## config.mk

```make
export PLATFORM = asap7
export DESIGN_NAME = vn_alloc_flat
export DESIGN_NICKNAME = d
export VERILOG_FILES = /design/src/rtl/vn_alloc_pkg.sv /design/src/rtl/vn_alloc_if.sv /design/src/rtl/vn_alloc_slot_fill.sv /design/src/rtl/vn_alloc.sv /design/src/flat_wrapper.sv
export SDC_FILE = /design/constraint.sdc
export NUM_CORES = 1
export LEC_CHECK = 0
export ABC_AREA = 1
export BUFFER_PORTS_ARGS = -buffer_cell BUFx4_ASAP7_75t_R
export CORE_UTILIZATION = 45
export CORNER = TC
export CTS_BUF_LIST = BUFx8_ASAP7_75t_R
export CTS_CLUSTER_DIAMETER = 20
export DETAILED_ROUTE_END_ITERATION = 8
export PLACE_DENSITY = 0.65
export SLEW_MARGIN = 10
export SYNTH_ARGS = -nofsm -noshare
export SYNTH_HDL_FRONTEND = slang
export SYNTH_SLANG_ARGS = --single-unit
```

## constraint.sdc

```tcl
# times in ps, capacitances in fF
create_clock -name clk -period 510 [get_ports clk]
set_input_delay 51 -clock clk [delete_from_list [all_inputs] [get_ports clk]]
set_output_delay 51 -clock clk [all_outputs]
set_load 2 [all_outputs]
```

## src/rtl/vn_alloc_pkg.sv

```systemverilog
// vn_alloc_pkg
//   Shared definitions for the row-to-virtual-neuron allocator.
//   - state_e : allocator FSM encoding (IDLE, FILL, FLUSH2)
//   - vn_pad  : identity VN-ID vector (slot k carries VN-ID k). Pad slots
//               therefore never share an ID with a neighbour.
package vn_alloc_pkg;

    typedef enum logic [1:0] {
        ST_IDLE   = 2'd0,
        ST_FILL   = 2'd1,
        ST_FLUSH2 = 2'd2
    } state_e;

    // Upper bound on NUM_PES*LOG2_PES supported by vn_pad.
    localparam int PAD_MAX_W = 256;

    // Identity VN-ID vector: field k (LOG2_PES bits wide) holds the value k.
    function automatic logic [PAD_MAX_W-1:0] vn_pad(input int num_pes, input int log2_pes);
        logic [PAD_MAX_W-1:0] v;
        v = '0;
        for (int k = 0; k < num_pes; k++) begin
            for (int b = 0; b < log2_pes; b++) begin
                v[k*log2_pes + b] = k[b];
            end
        end
        return v;
    endfunction

endpackage

```

## src/rtl/vn_alloc_if.sv

```systemverilog
// vn_alloc_if
//   Row-stream input and packed-cycle output bundle of vn_alloc.
//   Inputs : i_row_len, i_row_valid, i_row_last, i_stationary
//   Outputs: o_row_ready, o_vn, o_pe_mask, o_stationary, o_data_valid,
//            o_first_row, o_err
//   master modport = row source / output sink, slave modport = vn_alloc.
interface vn_alloc_if #(
    parameter int NUM_PES  = 4,
    parameter int LOG2_PES = 2,
    parameter int ROW_W    = 16
);
    logic [LOG2_PES:0]          i_row_len;
    logic                       i_row_valid;
    logic                       i_row_last;
    logic                       o_row_ready;
    logic                       i_stationary;
    logic [NUM_PES*LOG2_PES-1:0] o_vn;
    logic [NUM_PES-1:0]         o_pe_mask;
    logic                       o_stationary;
    logic                       o_data_valid;
    logic [ROW_W-1:0]           o_first_row;
    logic                       o_err;

    modport master (
        output i_row_len, i_row_valid, i_row_last, i_stationary,
        input  o_row_ready, o_vn, o_pe_mask, o_stationary, o_data_valid,
               o_first_row, o_err
    );

    modport slave (
        input  i_row_len, i_row_valid, i_row_last, i_stationary,
        output o_row_ready, o_vn, o_pe_mask, o_stationary, o_data_valid,
               o_first_row, o_err
    );
endinterface

```

## src/rtl/vn_alloc_slot_fill.sv

```systemverilog
// vn_slot_fill
//   Combinational slot writer. Given the current fill level and a row length,
//   stamps slots fill..fill+len-1 with VN-ID = fill and sets their mask bits;
//   all other slots pass through unchanged.
//   Ports: fill_i, len_i, vn_i, mask_i -> vn_o, mask_o
module vn_slot_fill #(
    parameter int NUM_PES  = 4,
    parameter int LOG2_PES = 2
) (
    input  logic [LOG2_PES:0]           fill_i,
    input  logic [LOG2_PES:0]           len_i,
    input  logic [NUM_PES*LOG2_PES-1:0] vn_i,
    input  logic [NUM_PES-1:0]          mask_i,
    output logic [NUM_PES*LOG2_PES-1:0] vn_o,
    output logic [NUM_PES-1:0]          mask_o
);
    always_comb begin
        vn_o   = vn_i;
        mask_o = mask_i;
        for (int k = 0; k < NUM_PES; k++) begin
            if ((k >= int'(fill_i)) && (k < int'(fill_i) + int'(len_i))) begin
                // The row's VN-ID is its starting slot, unique within the cycle.
                vn_o[k*LOG2_PES +: LOG2_PES] = fill_i[LOG2_PES-1:0];
                mask_o[k]                    = 1'b1;
            end
        end
    end
endmodule

```

## src/rtl/vn_alloc.sv

```systemverilog
// vn_alloc
//   Packs whole output rows (by nonzero count) into NUM_PES-slot cycles for
//   the FAN reduction controller. A row is never split across cycles.
//   Ports:
//     clk, rst  : clock, asynchronous active-high reset
//     bus       : vn_alloc_if slave (row stream in, packed cycle out)
//   Outputs are registered: o_data_valid rises the cycle after the accepting
//   edge. An overflow row that also completes its own buffer (last or full)
//   produces two strobes on consecutive cycles; rows are held off for one
//   cycle (FLUSH2) while the second one goes out.
module vn_alloc
    import vn_alloc_pkg::*;
#(
    parameter int NUM_PES  = 4,
    parameter int LOG2_PES = 2,
    parameter int ROW_W    = 16
) (
    input logic      clk,
    input logic      rst,
    vn_alloc_if.slave bus
);
    localparam int FW = LOG2_PES + 1;
    localparam int VW = NUM_PES * LOG2_PES;
    localparam logic [VW-1:0] PAD   = VW'(vn_pad(NUM_PES, LOG2_PES));
    localparam logic [FW-1:0] PES_F = FW'(NUM_PES);
    localparam logic [FW:0]   PES_S = (FW+1)'(NUM_PES);

    state_e               state_q, state_d;
    logic [FW-1:0]        fill_q, fill_d;
    logic [ROW_W-1:0]     row_cnt_q, row_cnt_d;
    logic                 err_q, err_d;
    logic                 dv_q, dv_d;
    logic [VW-1:0]        vn_out_q, vn_out_d;
    logic [NUM_PES-1:0]   mask_out_q, mask_out_d;
    logic                 stat_out_q, stat_out_d;
    logic [ROW_W-1:0]     first_out_q, first_out_d;
    // Packing buffer payload; only meaningful while fill_q > 0.
    logic [VW-1:0]        vn_buf_q, vn_buf_d;
    logic [NUM_PES-1:0]   mask_buf_q, mask_buf_d;
    logic                 stat_buf_q, stat_buf_d;
    logic [ROW_W-1:0]     first_buf_q, first_buf_d;

    logic [FW-1:0]        len;
    logic [FW:0]          sum;
    logic                 fresh, bad, place, ovf, ready, acc;
    logic [FW-1:0]        base_fill;
    logic [VW-1:0]        base_vn, new_vn;
    logic [NUM_PES-1:0]   base_mask, new_mask;
    logic                 emit_old, emit_new;

    assign len   = bus.i_row_len;
    assign fresh = (fill_q == '0);
    assign sum   = {1'b0, fill_q} + {1'b0, len};
    assign bad   = (len > PES_F);
    assign place = (len != '0) && !bad;
    assign ovf   = place && (sum > PES_S);
    assign ready = (state_q != ST_FLUSH2);
    assign acc   = bus.i_row_valid && ready;

    // An overflowing row seeds a brand-new buffer at slot 0; otherwise the
    // row is appended to the current buffer (pad vector when empty).
    assign base_fill = ovf ? '0 : fill_q;
    assign base_vn   = (ovf || fresh) ? PAD : vn_buf_q;
    assign base_mask = (ovf || fresh) ? '0  : mask_buf_q;

    vn_slot_fill #(
        .NUM_PES  (NUM_PES),
        .LOG2_PES (LOG2_PES)
    ) u_slot_fill (
        .fill_i (base_fill),
        .len_i  (len),
        .vn_i   (base_vn),
        .mask_i (base_mask),
        .vn_o   (new_vn),
        .mask_o (new_mask)
    );

    always_comb begin
        state_d     = state_q;
        fill_d      = fill_q;
        row_cnt_d   = row_cnt_q;
        err_d       = err_q;
        dv_d        = 1'b0;
        vn_out_d    = vn_out_q;
        mask_out_d  = mask_out_q;
        stat_out_d  = stat_out_q;
        first_out_d = first_out_q;
        vn_buf_d    = vn_buf_q;
        mask_buf_d  = mask_buf_q;
        stat_buf_d  = stat_buf_q;
        first_buf_d = first_buf_q;
        emit_old    = 1'b0;
        emit_new    = 1'b0;

        case (state_q)
            ST_FLUSH2: begin
                // Second strobe: the buffer seeded by the overflow row.
                emit_old = 1'b1;
                fill_d   = '0;
                state_d  = ST_IDLE;
            end
            default: begin
                if (acc) begin
                    row_cnt_d = row_cnt_q + ROW_W'(1);
                    if (bad) begin
                        err_d = 1'b1;
                    end
                    if (place && !ovf) begin
                        if ((sum == PES_S) || bus.i_row_last) begin
                            emit_new = 1'b1;
                            fill_d   = '0;
                            state_d  = ST_IDLE;
                        end else begin
                            vn_buf_d   = new_vn;
                            mask_buf_d = new_mask;
                            fill_d     = sum[FW-1:0];
                            state_d    = ST_FILL;
                            if (fresh) begin
                                first_buf_d = row_cnt_q;
                                stat_buf_d  = bus.i_stationary;
                            end
                        end
                    end else if (ovf) begin
                        emit_old    = 1'b1;
                        vn_buf_d    = new_vn;
                        mask_buf_d  = new_mask;
                        fill_d      = len;
                        first_buf_d = row_cnt_q;
                        stat_buf_d  = bus.i_stationary;
                        state_d     = ((len == PES_F) || bus.i_row_last) ? ST_FLUSH2 : ST_FILL;
                    end else if (bus.i_row_last && !fresh) begin
                        // Empty or dropped last row still closes a partial buffer.
                        emit_old = 1'b1;
                        fill_d   = '0;
                        state_d  = ST_IDLE;
                    end
                end
            end
        endcase

        if (emit_old) begin
            dv_d        = 1'b1;
            vn_out_d    = vn_buf_q;
            mask_out_d  = mask_buf_q;
            stat_out_d  = stat_buf_q;
            first_out_d = first_buf_q;
        end else if (emit_new) begin
            dv_d        = 1'b1;
            vn_out_d    = new_vn;
            mask_out_d  = new_mask;
            stat_out_d  = fresh ? bus.i_stationary : stat_buf_q;
            first_out_d = fresh ? row_cnt_q : first_buf_q;
        end
    end

    always_ff @(posedge clk or posedge rst) begin
        if (rst) begin
            state_q     <= ST_IDLE;
            fill_q      <= '0;
            row_cnt_q   <= '0;
            err_q       <= 1'b0;
            dv_q        <= 1'b0;
            vn_out_q    <= '0;
            mask_out_q  <= '0;
            stat_out_q  <= 1'b0;
            first_out_q <= '0;
        end else begin
            state_q     <= state_d;
            fill_q      <= fill_d;
            row_cnt_q   <= row_cnt_d;
            err_q       <= err_d;
            dv_q        <= dv_d;
            vn_out_q    <= vn_out_d;
            mask_out_q  <= mask_out_d;
            stat_out_q  <= stat_out_d;
            first_out_q <= first_out_d;
        end
    end

    always_ff @(posedge clk) begin
        vn_buf_q    <= vn_buf_d;
        mask_buf_q  <= mask_buf_d;
        stat_buf_q  <= stat_buf_d;
        first_buf_q <= first_buf_d;
    end

    assign bus.o_row_ready  = ready;
    assign bus.o_vn         = vn_out_q;
    assign bus.o_pe_mask    = mask_out_q;
    assign bus.o_stationary = stat_out_q;
    assign bus.o_data_valid = dv_q;
    assign bus.o_first_row  = first_out_q;
    assign bus.o_err        = err_q;

endmodule

```

## src/flat_wrapper.sv

```systemverilog
// flat-port wrapper written by rule: the top's interface ports become plain ports
module vn_alloc_flat import vn_alloc_pkg::*;
#(
    parameter int NUM_PES  = 4,
    parameter int LOG2_PES = 2,
    parameter int ROW_W    = 16
)
  (clk, rst, bus_i_row_len, bus_i_row_valid, bus_i_row_last, bus_i_stationary, bus_o_row_ready, bus_o_vn, bus_o_pe_mask, bus_o_stationary, bus_o_data_valid, bus_o_first_row, bus_o_err);
  vn_alloc_if #(.NUM_PES(NUM_PES), .LOG2_PES(LOG2_PES), .ROW_W(ROW_W)) bus_i ();
  input logic clk;
  input logic rst;
  input wire logic [$bits(bus_i.i_row_len)-1:0] bus_i_row_len;
  input wire logic [$bits(bus_i.i_row_valid)-1:0] bus_i_row_valid;
  input wire logic [$bits(bus_i.i_row_last)-1:0] bus_i_row_last;
  input wire logic [$bits(bus_i.i_stationary)-1:0] bus_i_stationary;
  output wire logic [$bits(bus_i.o_row_ready)-1:0] bus_o_row_ready;
  output wire logic [$bits(bus_i.o_vn)-1:0] bus_o_vn;
  output wire logic [$bits(bus_i.o_pe_mask)-1:0] bus_o_pe_mask;
  output wire logic [$bits(bus_i.o_stationary)-1:0] bus_o_stationary;
  output wire logic [$bits(bus_i.o_data_valid)-1:0] bus_o_data_valid;
  output wire logic [$bits(bus_i.o_first_row)-1:0] bus_o_first_row;
  output wire logic [$bits(bus_i.o_err)-1:0] bus_o_err;
  assign bus_i.i_row_len = bus_i_row_len;
  assign bus_i.i_row_valid = bus_i_row_valid;
  assign bus_i.i_row_last = bus_i_row_last;
  assign bus_i.i_stationary = bus_i_stationary;
  assign bus_o_row_ready = bus_i.o_row_ready;
  assign bus_o_vn = bus_i.o_vn;
  assign bus_o_pe_mask = bus_i.o_pe_mask;
  assign bus_o_stationary = bus_i.o_stationary;
  assign bus_o_data_valid = bus_i.o_data_valid;
  assign bus_o_first_row = bus_i.o_first_row;
  assign bus_o_err = bus_i.o_err;
  vn_alloc #(.NUM_PES(NUM_PES), .LOG2_PES(LOG2_PES), .ROW_W(ROW_W)) u_core (.clk(clk), .rst(rst), .bus(bus_i));
endmodule
```

## asap7_excerpts/config.mk

```make
# Excerpt of asap7/config.mk
# The design's config.mk overrides what is set with ?=.
export DONT_USE_CELLS          = *x1p*_ASAP7* *xp*_ASAP7*
export DONT_USE_CELLS          += SDF* ICG*
export MIN_ROUTING_LAYER       ?= M2
export MIN_CLK_ROUTING_LAYER   ?= M4
export MAX_ROUTING_LAYER       ?= M7
```

## asap7_excerpts/tech.lef

```lef
# Excerpt of asap7/lef/asap7_tech_1x_201209.lef
LAYER M2
  TYPE ROUTING ;
  DIRECTION HORIZONTAL ;
  WIDTH 0.018 ;
  PITCH 0.045 0.036 ;
END M2
LAYER M3
  TYPE ROUTING ;
  DIRECTION VERTICAL ;
  PITCH 0.036 ;
  WIDTH 0.018 ;
END M3
LAYER M4
  TYPE ROUTING ;
  DIRECTION HORIZONTAL ;
  PITCH 0.048 ;
  WIDTH 0.024 ;
END M4
LAYER M5
  TYPE ROUTING ;
  DIRECTION VERTICAL ;
  PITCH 0.048 ;
  WIDTH 0.024 ;
END M5
LAYER M6
  TYPE ROUTING ;
  DIRECTION HORIZONTAL ;
  PITCH 0.064 ;
  WIDTH 0.032 ;
END M6
LAYER M7
  TYPE ROUTING ;
  DIRECTION VERTICAL ;
  PITCH 0.064 ;
  WIDTH 0.032 ;
  TYPE ROUTING ;
  DIRECTION VERTICAL ;
END M7
# Excerpt of asap7/lef/asap7sc7p5t_28_R_1x_220121a.lef
SITE asap7sc7p5t
  CLASS CORE ;
  SIZE 0.054 BY 0.270 ;
END asap7sc7p5t
```

## asap7_excerpts/setRC.tcl

```tcl
# Excerpt of asap7/setRC.tcl
# Resistance in kohm and capacitance in fF, per um of wire. Final timing uses extracted values instead.
set_layer_rc -layer M2 -resistance 4.62311E-02 -capacitance 1.84542E-01
set_layer_rc -layer M3 -resistance 3.63251E-02 -capacitance 1.53955E-01
set_layer_rc -layer M4 -resistance 2.03083E-02 -capacitance 1.89434E-01
set_layer_rc -layer M5 -resistance 1.93005E-02 -capacitance 1.71593E-01
set_layer_rc -layer M6 -resistance 1.18619E-02 -capacitance 1.76146E-01
set_layer_rc -layer M7 -resistance 1.25311E-02 -capacitance 1.47030E-01
set_wire_rc -signal -resistance 3.23151E-02 -capacitance 1.73323E-01
set_wire_rc -clock -resistance 5.13971E-02 -capacitance 1.44549E-01
```

## asap7_excerpts/cells.lib

```liberty
/* An excerpt, not the whole library; the values are those that the flow read. It holds, for a
   selection of cell families, the type with the most instances after synthesis of run 1. Some cells
   of the worst setup path after synthesis of run 1 are included. Delay tables are given for some
   arcs of that path, cut to the rows and columns near its slews and loads. Of an arc's conditions,
   only those that set its delay on the path are kept. Further tables are examples, with their first
   few index points only. All files have the units and conditions of the first. Other cells,
   attributes and tables are omitted. */
/* asap7/lib/NLDM/asap7sc7p5t_AO_RVT_TT_nldm_211120.lib.gz */
library (asap7sc7p5t_AO_RVT_TT_nldm_211120) {
  delay_model : table_lookup;
  capacitive_load_unit (1,ff);
  leakage_power_unit : "1pW";
  time_unit : "1ps";
  voltage_unit : "1V";
  nom_temperature : 25;
  nom_voltage : 0.7;
  operating_conditions (PVT_0P7V_25C) {
    process : 1;
    temperature : 25;
    voltage : 0.7;
  }
  power_lut_template (power_template_7x7_x1) {
    variable_1 : input_transition_time;
    variable_2 : total_output_net_capacitance;
  }
  cell (AO21x1_ASAP7_75t_R) {
    area : 0.08748;
    leakage_power () {
      value : 121.333;
    }
    pin (Y) {
      direction : output;
      function : "(A1 * A2) + (B)";
      max_capacitance : 46.08;
      internal_power () {
        related_pin : "B";
        when : "(!A1 * !A2)";
        rise_power (power_template_7x7_x1) {
          index_1 ("5, 10");
          index_2 ("0.72, 1.44, 2.88");
          values ( \
            "0.101072, 0.105126, 0.108445", \
            "0.096912, 0.100737, 0.104178" \
          );
        }
      }
    }
    pin (A1) {
      direction : input;
      capacitance : 0.556025;
      rise_capacitance : 0.556025;
      fall_capacitance : 0.547479;
    }
    pin (A2) {
      direction : input;
      capacitance : 0.57002;
      rise_capacitance : 0.57002;
      fall_capacitance : 0.56961;
    }
    pin (B) {
      direction : input;
      capacitance : 0.570737;
      rise_capacitance : 0.56451;
      fall_capacitance : 0.570737;
    }
  }
}
/* asap7/lib/NLDM/asap7sc7p5t_INVBUF_RVT_TT_nldm_220122.lib.gz */
library (asap7sc7p5t_INVBUF_RVT_TT_nldm_211120) {
  lu_table_template (delay_template_7x7_x1) {
    variable_1 : input_net_transition;
    variable_2 : total_output_net_capacitance;
  }
  cell (BUFx4f_ASAP7_75t_R) {
    area : 0.11664;
    pin (Y) {
      direction : output;
      function : "A";
      max_capacitance : 184.32;
      timing () {
        related_pin : "A";
        timing_sense : positive_unate;
        timing_type : combinational;
        cell_rise (delay_template_7x7_x1) {
          index_1 ("20, 40");
          index_2 ("5.76, 11.52, 23.04");
          values ( \
            "24.7324, 30.7449, 42.3014", \
            "29.9432, 36.0322, 47.7255" \
          );
        }
      }
    }
    pin (A) {
      direction : input;
      capacitance : 1.00419;
      rise_capacitance : 1.00419;
      fall_capacitance : 1.00375;
    }
  }
  cell (INVx1_ASAP7_75t_R) {
    area : 0.04374;
    leakage_power () {
      value : 51.1588;
    }
    pin (Y) {
      direction : output;
      function : "!A";
      max_capacitance : 46.08;
    }
    pin (A) {
      direction : input;
      capacitance : 0.619928;
      rise_capacitance : 0.619928;
      fall_capacitance : 0.619647;
    }
  }
  cell (INVx3_ASAP7_75t_R) {
    area : 0.0729;
    pin (Y) {
      direction : output;
      function : "!A";
      max_capacitance : 92.16;
      timing () {
        related_pin : "A";
        timing_sense : negative_unate;
        timing_type : combinational;
        cell_fall (delay_template_7x7_x1) {
          index_1 ("10, 20, 40");
          index_2 ("1.44, 2.88, 5.76, 11.52");
          values ( \
            "6.43062, 8.34563, 11.4836, 17.7814", \
            "8.38607, 10.9878, 14.9703, 21.4408", \
            "10.9016, 14.5221, 19.9901, 28.1584" \
          );
        }
      }
    }
    pin (A) {
      direction : input;
      capacitance : 1.76686;
      rise_capacitance : 1.76574;
      fall_capacitance : 1.76686;
    }
  }
}
/* asap7/lib/NLDM/asap7sc7p5t_OA_RVT_TT_nldm_211120.lib.gz */
library (asap7sc7p5t_OA_RVT_TT_nldm_211120) {
  power_lut_template (power_template_7x7_x1) {
    variable_1 : input_transition_time;
    variable_2 : total_output_net_capacitance;
  }
  cell (OAI21x1_ASAP7_75t_R) {
    area : 0.11664;
    leakage_power () {
      value : 140.085;
    }
    pin (Y) {
      direction : output;
      function : "(!A1 * !A2) + (!B)";
      max_capacitance : 46.08;
      internal_power () {
        related_pin : "B";
        when : "(!A1 * A2)";
        rise_power (power_template_7x7_x1) {
          index_1 ("5, 10");
          index_2 ("0.72, 1.44, 2.88");
          values ( \
            "0.340016, 0.343668, 0.349536", \
            "0.330112, 0.336726, 0.33913" \
          );
        }
      }
    }
    pin (A1) {
      direction : input;
      capacitance : 1.1124;
      rise_capacitance : 1.1124;
      fall_capacitance : 1.09705;
    }
    pin (A2) {
      direction : input;
      capacitance : 0.952497;
      rise_capacitance : 0.952497;
      fall_capacitance : 0.952422;
    }
    pin (B) {
      direction : input;
      capacitance : 1.25069;
      rise_capacitance : 1.24855;
      fall_capacitance : 1.25069;
    }
  }
}
/* asap7/lib/NLDM/asap7sc7p5t_SEQ_RVT_TT_nldm_220123.lib */
library (asap7sc7p5t_SEQ_RVT_TT_nldm_220123) {
  lu_table_template (delay_template_7x7) {
    variable_1 : input_net_transition;
    variable_2 : total_output_net_capacitance;
  }
  cell (DFFASRHQNx1_ASAP7_75t_R) {
    area : 0.37908;
    pin (QN) {
      direction : output;
      function : "IQN";
      max_capacitance : 46.08;
      timing () {
        related_pin : "CLK";
        timing_sense : non_unate;
        timing_type : rising_edge;
        cell_rise (delay_template_7x7) {
          index_1 ("5, 10");
          index_2 ("0.72, 1.44");
          values ( \
            "51.286, 56.4726", \
            "53.0107, 58.1956" \
          );
        }
      }
    }
    pin (CLK) {
      direction : input;
      capacitance : 0.462899;
      rise_capacitance : 0.462899;
      fall_capacitance : 0.461096;
    }
    pin (D) {
      direction : input;
      capacitance : 0.561679;
      rise_capacitance : 0.561679;
      fall_capacitance : 0.558755;
    }
    pin (RESETN) {
      direction : input;
      capacitance : 0.73979;
      rise_capacitance : 0.73979;
      fall_capacitance : 0.737324;
    }
    pin (SETN) {
      direction : input;
      capacitance : 1.07945;
      rise_capacitance : 1.07724;
      fall_capacitance : 1.07945;
    }
    ff (IQN,IQNN) {
      clear : "!SETN";
      clocked_on : "CLK";
      next_state : "!D";
      preset : "!RESETN";
    }
  }
}
/* asap7/lib/NLDM/asap7sc7p5t_SIMPLE_RVT_TT_nldm_211120.lib.gz */
library (asap7sc7p5t_SIMPLE_RVT_TT_nldm_211120) {
  lu_table_template (delay_template_7x7_x1) {
    variable_1 : input_net_transition;
    variable_2 : total_output_net_capacitance;
  }
  cell (FAx1_ASAP7_75t_R) {
    area : 0.20412;
    pin (CON) {
      direction : output;
      function : "(!A * !B) + (!A * !CI) + (!B * !CI)";
      max_capacitance : 46.08;
      timing () {
        related_pin : "CI";
        timing_sense : negative_unate;
        timing_type : combinational;
        when : "(A * !B)";
        cell_fall (delay_template_7x7_x1) {
          index_1 ("20, 40");
          index_2 ("1.44, 2.88, 5.76");
          values ( \
            "23.1991, 31.6901, 48.2413", \
            "29.6789, 38.1638, 54.9147" \
          );
        }
      }
    }
    pin (SN) {
      direction : output;
      function : "(A * B * !CI) + (A * !B * CI) + (!A * B * CI) + (!A * !B * !CI)";
      max_capacitance : 46.08;
    }
    pin (A) {
      direction : input;
      capacitance : 1.82696;
      rise_capacitance : 1.82329;
      fall_capacitance : 1.82696;
    }
    pin (B) {
      direction : input;
      capacitance : 1.99671;
      rise_capacitance : 1.99586;
      fall_capacitance : 1.99671;
    }
    pin (CI) {
      direction : input;
      capacitance : 1.49446;
      rise_capacitance : 1.4923;
      fall_capacitance : 1.49446;
    }
  }
  cell (NOR2x1_ASAP7_75t_R) {
    area : 0.08748;
    leakage_power () {
      value : 82.0628;
    }
    pin (Y) {
      direction : output;
      function : "(!A * !B)";
      max_capacitance : 46.08;
    }
    pin (A) {
      direction : input;
      capacitance : 1.00136;
      rise_capacitance : 0.963743;
      fall_capacitance : 1.00136;
    }
    pin (B) {
      direction : input;
      capacitance : 1.01718;
      rise_capacitance : 1.01718;
      fall_capacitance : 1.01471;
    }
  }
  cell (NOR2x2_ASAP7_75t_R) {
    area : 0.1458;
    pin (Y) {
      direction : output;
      function : "(!A * !B)";
      max_capacitance : 92.16;
      timing () {
        related_pin : "A";
        timing_sense : negative_unate;
        timing_type : combinational;
        cell_rise (delay_template_7x7_x1) {
          index_1 ("5, 10");
          index_2 ("1.44, 2.88, 5.76");
          values ( \
            "9.42473, 12.3153, 18.0024", \
            "10.9319, 13.8412, 19.5567" \
          );
        }
      }
    }
    pin (A) {
      direction : input;
      capacitance : 1.93079;
      rise_capacitance : 1.86264;
      fall_capacitance : 1.93079;
    }
    pin (B) {
      direction : input;
      capacitance : 2.05083;
      rise_capacitance : 2.05083;
      fall_capacitance : 2.04352;
    }
  }
}
```

[Use of the excerpt's cells after synthesis of run 1]
Cells by type
  INVx1: count 97, total area 4.243 sq um
  AO21x1: count 81, total area 7.086 sq um
  NOR2x1: count 73, total area 6.386 sq um
  OAI21x1: count 58, total area 6.765 sq um
  DFFASRHQNx1: count 52, total area 19.712 sq um
  NOR2x2: count 5, total area 0.729 sq um
  BUFx4f: count 4, total area 0.467 sq um
  INVx3: count 3, total area 0.219 sq um
  FAx1: count 1, total area 0.204 sq um
  types not in the excerpt (23): count 216, total area 27.250 sq um
  all cells: count 590, total area 73.060 sq um

[Slew, load and delay along the worst setup path after synthesis of run 1]
No wires, ideal clock.
Launch
  path type: register to register
  clock arrival at the launching flip-flop: 0.0 ps
Arc by arc
  DFFASRHQNx1: timing arc CLK -> QN, transitions rise -> rise, slew at the input 0.0 ps, output load 1.00 fF, cell delay 51.6 ps
  BUFx4f: timing arc A -> Y, transitions rise -> rise, slew at the input 21.9 ps, output load 6.26 fF, cell delay 25.8 ps
  INVx3: timing arc A -> Y, transitions rise -> fall, slew at the input 17.9 ps, output load 4.68 fF, cell delay 12.8 ps
  NAND2x2: timing arc B -> Y, transitions fall -> rise, slew at the input 14.6 ps, output load 5.42 fF, cell delay 20.2 ps
  FAx1: timing arc CI -> CON, transitions rise -> fall, slew at the input 31.8 ps, output load 3.00 fF, cell delay 36.2 ps
  FAx1: timing arc CON -> SN, transitions fall -> rise, slew at the input 56.3 ps, output load 1.75 fF, cell delay 33.3 ps
  INVx1: timing arc A -> Y, transitions rise -> fall, slew at the input 63.9 ps, output load 1.51 fF, cell delay 21.7 ps
  NAND2x1: timing arc A -> Y, transitions fall -> rise, slew at the input 24.4 ps, output load 1.81 fF, cell delay 21.8 ps
  OAI21x1: timing arc B -> Y, transitions rise -> fall, slew at the input 25.4 ps, output load 1.95 fF, cell delay 17.9 ps
  NAND2x1: timing arc B -> Y, transitions fall -> rise, slew at the input 20.9 ps, output load 2.52 fF, cell delay 21.5 ps
  NOR2x2: timing arc B -> Y, transitions rise -> fall, slew at the input 30.1 ps, output load 9.62 fF, cell delay 29.8 ps
  NAND2x2: timing arc B -> Y, transitions fall -> rise, slew at the input 39.9 ps, output load 4.39 fF, cell delay 26.5 ps
  OR2x2: timing arc B -> Y, transitions rise -> rise, slew at the input 30.1 ps, output load 2.16 fF, cell delay 27.4 ps
  INVx2: timing arc A -> Y, transitions rise -> fall, slew at the input 14.4 ps, output load 1.93 fF, cell delay 9.3 ps
  NOR2x2: timing arc A -> Y, transitions fall -> rise, slew at the input 9.9 ps, output load 5.62 fF, cell delay 19.2 ps
  BUFx3: timing arc A -> Y, transitions rise -> rise, slew at the input 30.9 ps, output load 11.00 fF, cell delay 37.0 ps
  NAND2x1: timing arc B -> Y, transitions rise -> fall, slew at the input 36.3 ps, output load 1.25 fF, cell delay 15.2 ps
  OAI21x1: timing arc B -> Y, transitions fall -> rise, slew at the input 17.7 ps, output load 0.56 fF, cell delay 9.0 ps
At the end point
  arrival time: 436.3 ps
  required time: 483.3 ps
  slack: 46.9 ps

==> reports/summary.txt, run 1 <==
Status: finished clean
Dpl hpwl: 932 um
Max incr delay on CP: 73 ps
Compound-cell area share of the yosys netlist: 26.3%
Crit path required time: 544 ps
Full die area: 217 um2
Width of the die: 14.7 um
CP delay by family, top: simple AND/OR/NAND/NOR gates
Adder-Cell Fraction of Synth Area: 0.279%
Post-CTS Resized: 0
Filler instances: 844
Largest family of logic cells by synthesized area: compound AO/OA/AOI/OAI gates
Clock sinks: 81
Worst setup EP type: flip-flop
RSZ-0062 raised after global routing: no
Nets@finish: 687
DR WL/cell: 1.64 um
Die Ht: 14.7 um
Final Cycle Share: 94.5%
Postcts setup bufs: 0
Critical Path Fanout Max: 34
Area grow syn2layout: 13.6%
Placed insts: 759
ANT nets after route: 0
Pleak: 0.0594 uW
Fmax: 2.07 GHz
Commonest cells post-synth: 97 x INVx1, 81 x AO21x1, 73 x NOR2x1
Slowest CP cell: FAx1
Final hold vios: 0
Mapped cell area: 73.1 um2
Routed length on M2: 567 um
Synthesis Warnings: 1
Drt drc: 0
Iter 0 DRT Violations: 125
Predominant post-synthesis flop cell: DFFASRHQNx1
Crit start category: flip-flop
Post-layout min period: 482 ps
First-pass GRT wire length: 2120 um
Most frequent cell after synthesis: INVx1
Async set-reset flop share out of synthesis: 64.2%
FF-to-FF setup slack: 28 ps
Worst setup path end: u_core.bus.o_first_row[3]
M3 Wirelength: 576 um
Clk Tree Root Cell: BUFx8
CTS buffer count: 9
Simple-gate share of the synthesized area: 22.7%
RD Place Congestion: 0.532
Crit path buf inv count: 3
Dpl cell area: 80.9 um2
CTS Buffer Depth: 2
Critical R2R Launch: u_core.fill_q[0]
Crit. path cell count: 13
Site Rows: 46
H-tree depth: 3
Vias in the first global route: 4491
Gr ovfl total: 0
Final setup viols: 0
Non-filler cells, final: 775
Peak supply drop: 3.29 mV
Clock Skews: 3.34 ps
Drt pass-1 iters: 3
Routed length on M4: 101 um
Final Core Density: 52.7%
Worst slew margin: 26.4%
Syn Area/Cell: 0.124 um2
Register area: 28.2 um2
Fin. max-slew vios: 0
Area leader, netlist: DFFASRHQNx1
Worst skew pair latency: 54 ps
CTS tree: built
Worst endpoint data arrival time: 516 ps
Total GRT Usage: 7.55%
Synth top area share: 27.0%
Clock transition at path regs: 16 ps
# IOs: 40
Distinct cells, synth: 32
Worst Max-Slew Pin Slew: 236 ps
Starting Density: 46.4%
# diodes: 0
Count of hold buffers inserted by post-cts repair: 0
Cell Pwr Density: 14800 mW/mm2
Layout cell share with drive strength beyond 1: 19.0%
Largest cells by area after synthesis: DFFASRHQNx1 27%, DFFHQNx1 12%, AO21x1 9.7%
Setup TNS: 0 ps
Vias: 4960
Area of the multi-input gates: 37.7 um2
XOR/XNOR share of the synthesized area: 2.41%
CORE AREA: 158 um2
Start-to-end type of the worst setup path: reg -> reg
Vias/cell: 6.40
Hold WC Path Type: in -> reg
WL final: 1270 um
Largest net degree at the start of global routing: 53
R2R Path End: u_core.bus.o_first_row[3]
Crit path cell chain: INVx3 -> NAND2x2 -> FAx1 -> INVx1 -> NAND2x1 -> OAI21x1 -> NAND2x1 -> NOR2x2 -> AOI21x1 -> BUFx3 -> NOR2x1 -> AO21x1 -> OAI21x1
Number of port buffers: 39
FF+latch count, synth: 81
MaxCap Viol Count: 0
Cells on worst reg2reg path: 13
Fin area: 83.0 um2
Crit path launch: u_core.fill_q[0]
Register area share after synthesis: 38.6%
Gate count after technology mapping: 590
[routing by layer]
| metal | share of wire, % | track usage (%) | vias to the layer above |
|---|---|---|---|
| M1 | - | - | 1989 |
| M2 | 45 | 19.5 | 2703 |
| M3 | 45 | 13.7 | 240 |
| M4 | 7.9 | 1.65 | 28 |
| M5 | 2.1 | 2.36 | 0 |
| M6 | 0 | 0 | 0 |
| M7 | 0 | 0 | - |
[worst min path at each step]
stage | slack (ps) | to | start | cells after the start
detailed placement | 54 | u_core.mask_buf_q[3] | u_core.mask_buf_q[3] | 1
global route | 29 | u_core.fill_q[0] | bus_i_row_len[0] | 3
CTS | 28 | u_core.fill_q[0] | bus_i_row_len[0] | 3
finish | 30 | u_core.fill_q[0] | bus_i_row_len[0] | 3
floorplan | 52 | u_core.mask_buf_q[2] | u_core.mask_buf_q[2] | 1
global placement | 53 | u_core.mask_buf_q[3] | u_core.mask_buf_q[3] | 1
[cell families (layout without fill, tap and decap cells)]
family,Yosys count,in the layout
AOI/OAI and AO/OA,183,183
and+or+nand+nor,181,181
DFF,81,81
buffers and inverters,132,174
xor gates and xnor gates,11,11
other,1,52
adders and majority gates,1,1
[power by group]
part	internal [uW]	switching (uW)
clock network	69.7	66.4
registers	302	48.2
logic	315	429
[final cells by class]
cell class | instances | share of cell area [%]
tie cells | 52 | 2.74
multi-input cells | 376 | 45.5
inverters | 105 | 5.74
clock buffers | 10 | 2.11
repair buffers | 53 | 6.34
well taps | 92 | 3.23
flip-flops and latches | 81 | 33.9
clock inverters | 6 | 0.422
[tightest hold or removal path, delay by kind of cell]
family	cells	cell delay, ps
AO/OA/AOI/OAI	1	11
buffers and inverters	1	27
AND/OR/NAND/NOR	1	8
[state kept, by name (all words and copies together), names as in the netlist]
| name | flops |
|---|---|
| u_core.bus.o_vn | 8 |
| u_core.bus.o_data_valid | 1 |
| u_core.bus.o_err | 1 |
| u_core.stat_buf_q | 1 |
| u_core.vn_buf_q | 8 |
| u_core.first_buf_q | 16 |
| u_core.bus.o_first_row | 16 |
| u_core.bus.o_stationary | 1 |
| u_core.state_q | 2 |
| u_core.fill_q | 3 |
| u_core.mask_buf_q | 4 |
| u_core.row_cnt_q | 16 |
| u_core.bus.o_pe_mask | 4 |
[per-stage QoR]
step	total power, uW	hold WS (ps)	setup slack (ps)
floorplan	990	51.8	46.9
global placement	1100	53.1	30.2
detailed placement	1100	53.8	23.4
CTS	1240	28.5	29.7
global route	1280	28.6	8.10
finish	1230	30.0	27.8
[cell usage in the layout, fill, tap and decap left out, types with 5 or more instances in the layout]
cell          n
AND2x2       28
AND3x1       13
AO21x1       81
AOI21x1      22
AOI22x1       9
BUFx3        13
BUFx4        39
BUFx8        10
DFFASRHQNx1  52
DFFHQNx1     29
INVx1        99
INVx2         7
NAND2x1      46
NOR2x1       73
NOR2x2        5
OA21x2        7
OAI21x1      58
OR3x1         7
TIEHIx1      52
XOR2x2       10
Power figures use the tool's default switching activity.
==> inputs of run 2 (changes only) <==
Settings changed: GPL_TIMING_DRIVEN from default to 0.
==> reports/summary.txt, run 2 (synthesis results as in run 1) <==
MaxCap Viol Count: 0
Gr ovfl total: 0
Start-to-end type of the worst setup path: reg -> reg
Clock Skews: 3.87 ps
Hold WC Path Type: in -> async
Routed length on M2: 591 um
Fin. max-slew vios: 0
RD Place Congestion: 0.537
Filler instances: 897
Full die area: 217 um2
Final Cycle Share: 94.6%
CTS tree: built
Starting Density: 46.4%
Critical R2R Launch: u_core.fill_q[0]
Count of hold buffers inserted by post-cts repair: 0
Pleak: 0.0619 uW
Cell Pwr Density: 14800 mW/mm2
M3 Wirelength: 619 um
Peak supply drop: 3.03 mV
Worst setup path end: u_core.first_buf_q[2]
DR WL/cell: 1.72 um
Number of port buffers: 36
Width of the die: 14.7 um
Area grow syn2layout: 15.9%
Status: finished clean
Worst setup EP type: flip-flop
Worst endpoint data arrival time: 524 ps
Vias in the first global route: 4549
Vias/cell: 6.36
Fin area: 84.7 um2
Die Ht: 14.7 um
Dpl hpwl: 1070 um
Final setup viols: 0
Vias: 5027
Site Rows: 46
Fmax: 2.07 GHz
CTS buffer count: 9
Power, Total: 1250 uW
Worst Max-Slew Pin Slew: 91.1 ps
CORE AREA: 158 um2
Place WS: -1.17 ps
Worst skew pair latency: 55 ps
CTS Buffer Depth: 2
RSZ-0062 raised after global routing: no
Critical Path Fanout Max: 10
Routed length on M4: 111 um
Iter 0 DRT Violations: 126
Worst hold margin: 20.3 ps
Cells on worst reg2reg path: 15
Crit path required time: 551 ps
R2R Path End: u_core.first_buf_q[2]
Commonest non-fill, non-tap cells in the layout: 97 x INVx1, 81 x AO21x1, 73 x NOR2x1, 58 x OAI21x1
H-tree depth: 3
Drt drc: 0
First-pass GRT wire length: 2200 um
Clock transition at path regs: 17 ps
Clk Tree Root Cell: BUFx8
Layout cell share with drive strength beyond 1: 21.2%
Crit start category: flip-flop
Crit path launch: u_core.fill_q[0]
Commonest non-fill, non-tap cell in the layout: INVx1
# IOs: 40
Final Core Density: 53.7%
Nets@finish: 703
ANT nets after route: 0
WL final: 1360 um
Worst slew margin: 71.5%
FF-to-FF setup slack: 27 ps
Total GRT Usage: 7.97%
Dpl cell area: 82.2 um2
Post-layout min period: 483 ps
# diodes: 0
Drt pass-1 iters: 3
Largest net degree at the start of global routing: 20
Final setup margin: 27.3 ps
Clock sinks: 81
Final hold vios: 0
-- run 2: changes by cell type in the layout (fill, tap and decap cells not counted), sizes merged --
cell,delta
BUF,+16
-- run 2: report_power, final --
| group | total, uW | internal (uW) | switching [uW] |
|---|---|---|---|
| clock network | 138 | 70.5 | 67.9 |
| registers | 349 | 302 | 46.8 |
| logic | 767 | 329 | 438 |
| total | 1250 | 701 | 553 |
-- run 2: layout make-up --
class                           instances  area (um2)  area share [%]
Clock buffer                           10        1.75            2.07
Clock inverter                          6       0.408           0.482
Buffer                                 27        2.38            2.81
Timing Repair Buffer                   42        4.52            5.34
Sequential cell                        81        28.2            33.3
Multi-Input combinational cell        376        37.7            44.6
Tap cell                               92        2.68            3.17
Tie cell                               52        2.27            2.69
Inverter                              105        4.77            5.63
-- run 2: worst min path at each step --
| stage | startpoint | cells after the start | to | slack (ps) |
|---|---|---|---|---|
| 4_1_cts | rst | 2 | u_core.bus.o_first_row[11] | 20 |
| 6_report | rst | 2 | u_core.bus.o_first_row[11] | 20 |
| 2_1_floorplan | u_core.mask_buf_q[2] | 1 | u_core.mask_buf_q[2] | 52 |
| 3_5_place_dp | u_core.mask_buf_q[2] | 1 | u_core.mask_buf_q[2] | 53 |
| 5_1_grt | rst | 2 | u_core.bus.o_first_row[9] | 21 |
| 3_3_place_gp | u_core.mask_buf_q[2] | 1 | u_core.mask_buf_q[2] | 53 |
-- run 2: stage by stage --
step           instances  TNS (ps)
6_report             791         0
5_1_grt              791         0
4_1_cts              787         0
3_5_place_dp         771     -4.88
3_3_place_gp         769         0
2_1_floorplan        641         0
-- run 2: critical path, stage by stage, from the launching register on --
cell and delay [ps]:
DFFASRHQNx1 58, BUFx4f 26, INVx3 14, NAND2x2 22
FAx1 62, INVx1 21, NAND2x1 23, OAI21x1 20
NAND2x1 23, NOR2x2 32, NAND2x2 27, AND2x2 25
BUFx4f 27, INVx2 29, BUFx6f 34, OAI21x1 16
-- run 2: repair_timing --
item / in CTS / in global routing
setup buffers: 0 / 4
gates resized for setup: 0 / 1
setup endpoints to repair: 0 / 44
-- run 2: layer usage --
metal	track usage (%)	up-vias	share of wire [%]
M7	0	-	0
M6	0	0	0
M5	2.14	0	2.6
M4	2.20	35	8.2
M3	14.5	225	46
M2	20.4	2746	44
M1	-	2021	-
==> inputs of run 3 (changes only) <==
Settings changed: CORE_UTILIZATION 45 to 35, PLACE_DENSITY 0.65 to 0.54, SKIP_LAST_GASP from default to 1.
Clock period 510 ps to 460 ps, I/O delays scaled along.
==> reports/summary.txt, run 3 (synthesis results as in run 1) <==
Status: finished clean
Count of hold buffers inserted by post-cts repair: 0
Vias/cell: 6.14
Crit path cell chain: BUFx4f -> INVx3 -> NAND2x2 -> FAx1 -> INVx1 -> NAND2x1 -> OAI21x1 -> NAND2x1 -> NOR2x2 -> NAND2x2 -> OR2x2 -> INVx2 -> NOR2x2 -> BUFx6f -> NAND2x1 -> OAI21x1
Place WS: -50.5 ps
FF-to-FF setup slack: 27 ps
Critical R2R Launch: u_core.fill_q[0]
Clock transition at path regs: 17 ps
Die Ht: 16.4 um
Hold WC Path Type: in -> reg
Dpl hpwl: 1120 um
Dpl cell area: 82.6 um2
Clock Skews: 3.54 ps
M3 Wirelength: 664 um
MaxCap Viol Count: 0
Combinational Power Share: 62.0%
Worst Max-Slew Pin Slew: 108 ps
Starting Density: 35.4%
Site Rows: 53
Int Power: 801 uW
Hold depth: 3
Worst endpoint data arrival time: 469 ps
Psw: 626 uW
First-pass GRT wire length: 2360 um
Start-to-end type of the worst setup path: reg -> reg
Min-Delay Startpoint: bus_i_row_len[0]
Pleak: 0.0641 uW
Area grow syn2layout: 18.3%
Worst path most repeated cell: NAND2x1
Sw Ratio: 43.9%
Total GRT Usage: 6.85%
Layout cell share with drive strength beyond 1: 22.4%
Worst setup EP type: flip-flop
Worst skew pair latency: 55 ps
Nets@finish: 713
Peak supply drop: 3.22 mV
Fin area: 86.4 um2
Fmax: 2.31 GHz
# IOs: 40
Crit path launch: u_core.fill_q[0]
Commonest non-fill, non-tap cells in the layout: 96 x INVx1, 81 x AO21x1, 73 x NOR2x1, 58 x OAI21x1
Crit path required time: 496 ps
H-tree depth: 3
Final setup margin: 26.6 ps
Drt pass-1 iters: 3
Worst slew margin: 66.3%
Vias in the first global route: 4686
Iter 0 DRT Violations: 74
R2R Path End: u_core.bus.o_stationary
ANT nets after route: 0
Routed length on M4: 80 um
Vias: 5008
Max incr delay on CP: 58 ps
Drt drc: 0
Clock sinks: 81
WL final: 1440 um
Critical Path Fanout Max: 10
RSZ-0062 raised after global routing: no
Post-layout min period: 433 ps
Full die area: 271 um2
Part of the power in the clock network: 10.9%
Gr ovfl total: 0
Width of the die: 16.4 um
CTS Buffer Depth: 2
Cell Pwr Density: 16500 mW/mm2
Cells on worst reg2reg path: 16
Clk Tree Root Cell: BUFx8
CORE AREA: 206 um2
Final setup viols: 0
Crit start category: flip-flop
Commonest non-fill, non-tap cell in the layout: INVx1
Final Cycle Share: 94.2%
Worst setup path end: u_core.bus.o_stationary
Reg power frac: 27.1%
Final hold vios: 0
Routed length on M2: 663 um
Fin. max-slew vios: 0
RD Place Congestion: 0.540
CTS tree: built
Largest net degree at the start of global routing: 25
# diodes: 0
Slowest CP cell: DFFASRHQNx1
DR WL/cell: 1.77 um
CTS buffer count: 9
Number of port buffers: 36
## run 3: cell count changes in the layout (fill, tap and decap cells not counted), sizes merged
cell and change:
NOR2 +1, BUF +9
## run 3: power groups by stage
| stage | Combinational (uW) | Sequential, uW | Clock (uW) |
|---|---|---|---|
| after floorplan | 713 | 385 | 0 |
| after global placement | 848 | 392 | 0 |
| after detailed placement | 855 | 394 | 0 |
| after CTS | 888 | 388 | 158 |
| after global routing | 936 | 392 | 164 |
| final | 884 | 387 | 155 |
## run 3: how the worst min path moves through the flow
stage,to,slack (ps)
floorplan,u_core.mask_buf_q[2],52
global placement,u_core.mask_buf_q[3],53
detailed placement,u_core.mask_buf_q[3],54
CTS,u_core.fill_q[0],15
global route,u_core.fill_q[0],16
finish,u_core.fill_q[0],16
## run 3: layout make-up
| class | count | area (um2) |
|---|---|---|
| buffer | 27 | 2.73 |
| clock buffer | 10 | 1.75 |
| clock inverter | 6 | 0.408 |
| fill | 1085 | 120 |
| inverter | 105 | 4.81 |
| multi-input combinational | 377 | 37.9 |
| sequential | 81 | 28.2 |
| tap | 106 | 3.09 |
| tie | 52 | 2.27 |
| timing repair buffer | 51 | 5.34 |
## run 3: repair_timing
item | CTS | global route
gates resized for setup | 17 | 1
pin swaps | 8 | 1
cloned | 3 | 0
endpoints found under the setup margin | 58 | 40
setup buffers | 9 | 2
## run 3: metal layers
metal / track usage (%) / part of all wire, % / vias up
M5: 2.06 / 2.4 / 0
M4: 1.16 / 5.5 / 28
M1: - / - / 2042
M7: 0 / 0 / -
M6: 0 / 0 / 0
M2: 17.7 / 46 / 2759
M3: 12.7 / 46 / 179
## run 3: critical path: cells and delay by family, from the launching register on
kind | cells | cell delay, ps
adders and majority gates | 1 | 51
buffers and inverters | 5 | 105
and+or+nand+nor | 8 | 165
AOI/OAI and AO/OA | 2 | 28
DFF | 1 | 58
## run 3: stage by stage
step           setup TNS (ps)  total power [uW]  cells  utilization (%)  hold slack (ps)
2_1_floorplan           -3.64              1100    641                -             51.8
4_1_cts                     0              1430    813             41.8             15.0
3_3_place_gp            -2134              1240    783             39.8             53.0
3_5_place_dp            -2230              1250    785             40.0             53.9
5_1_grt                     0              1490    815             41.9             15.8
6_report                    0              1430    815             41.9             16.4
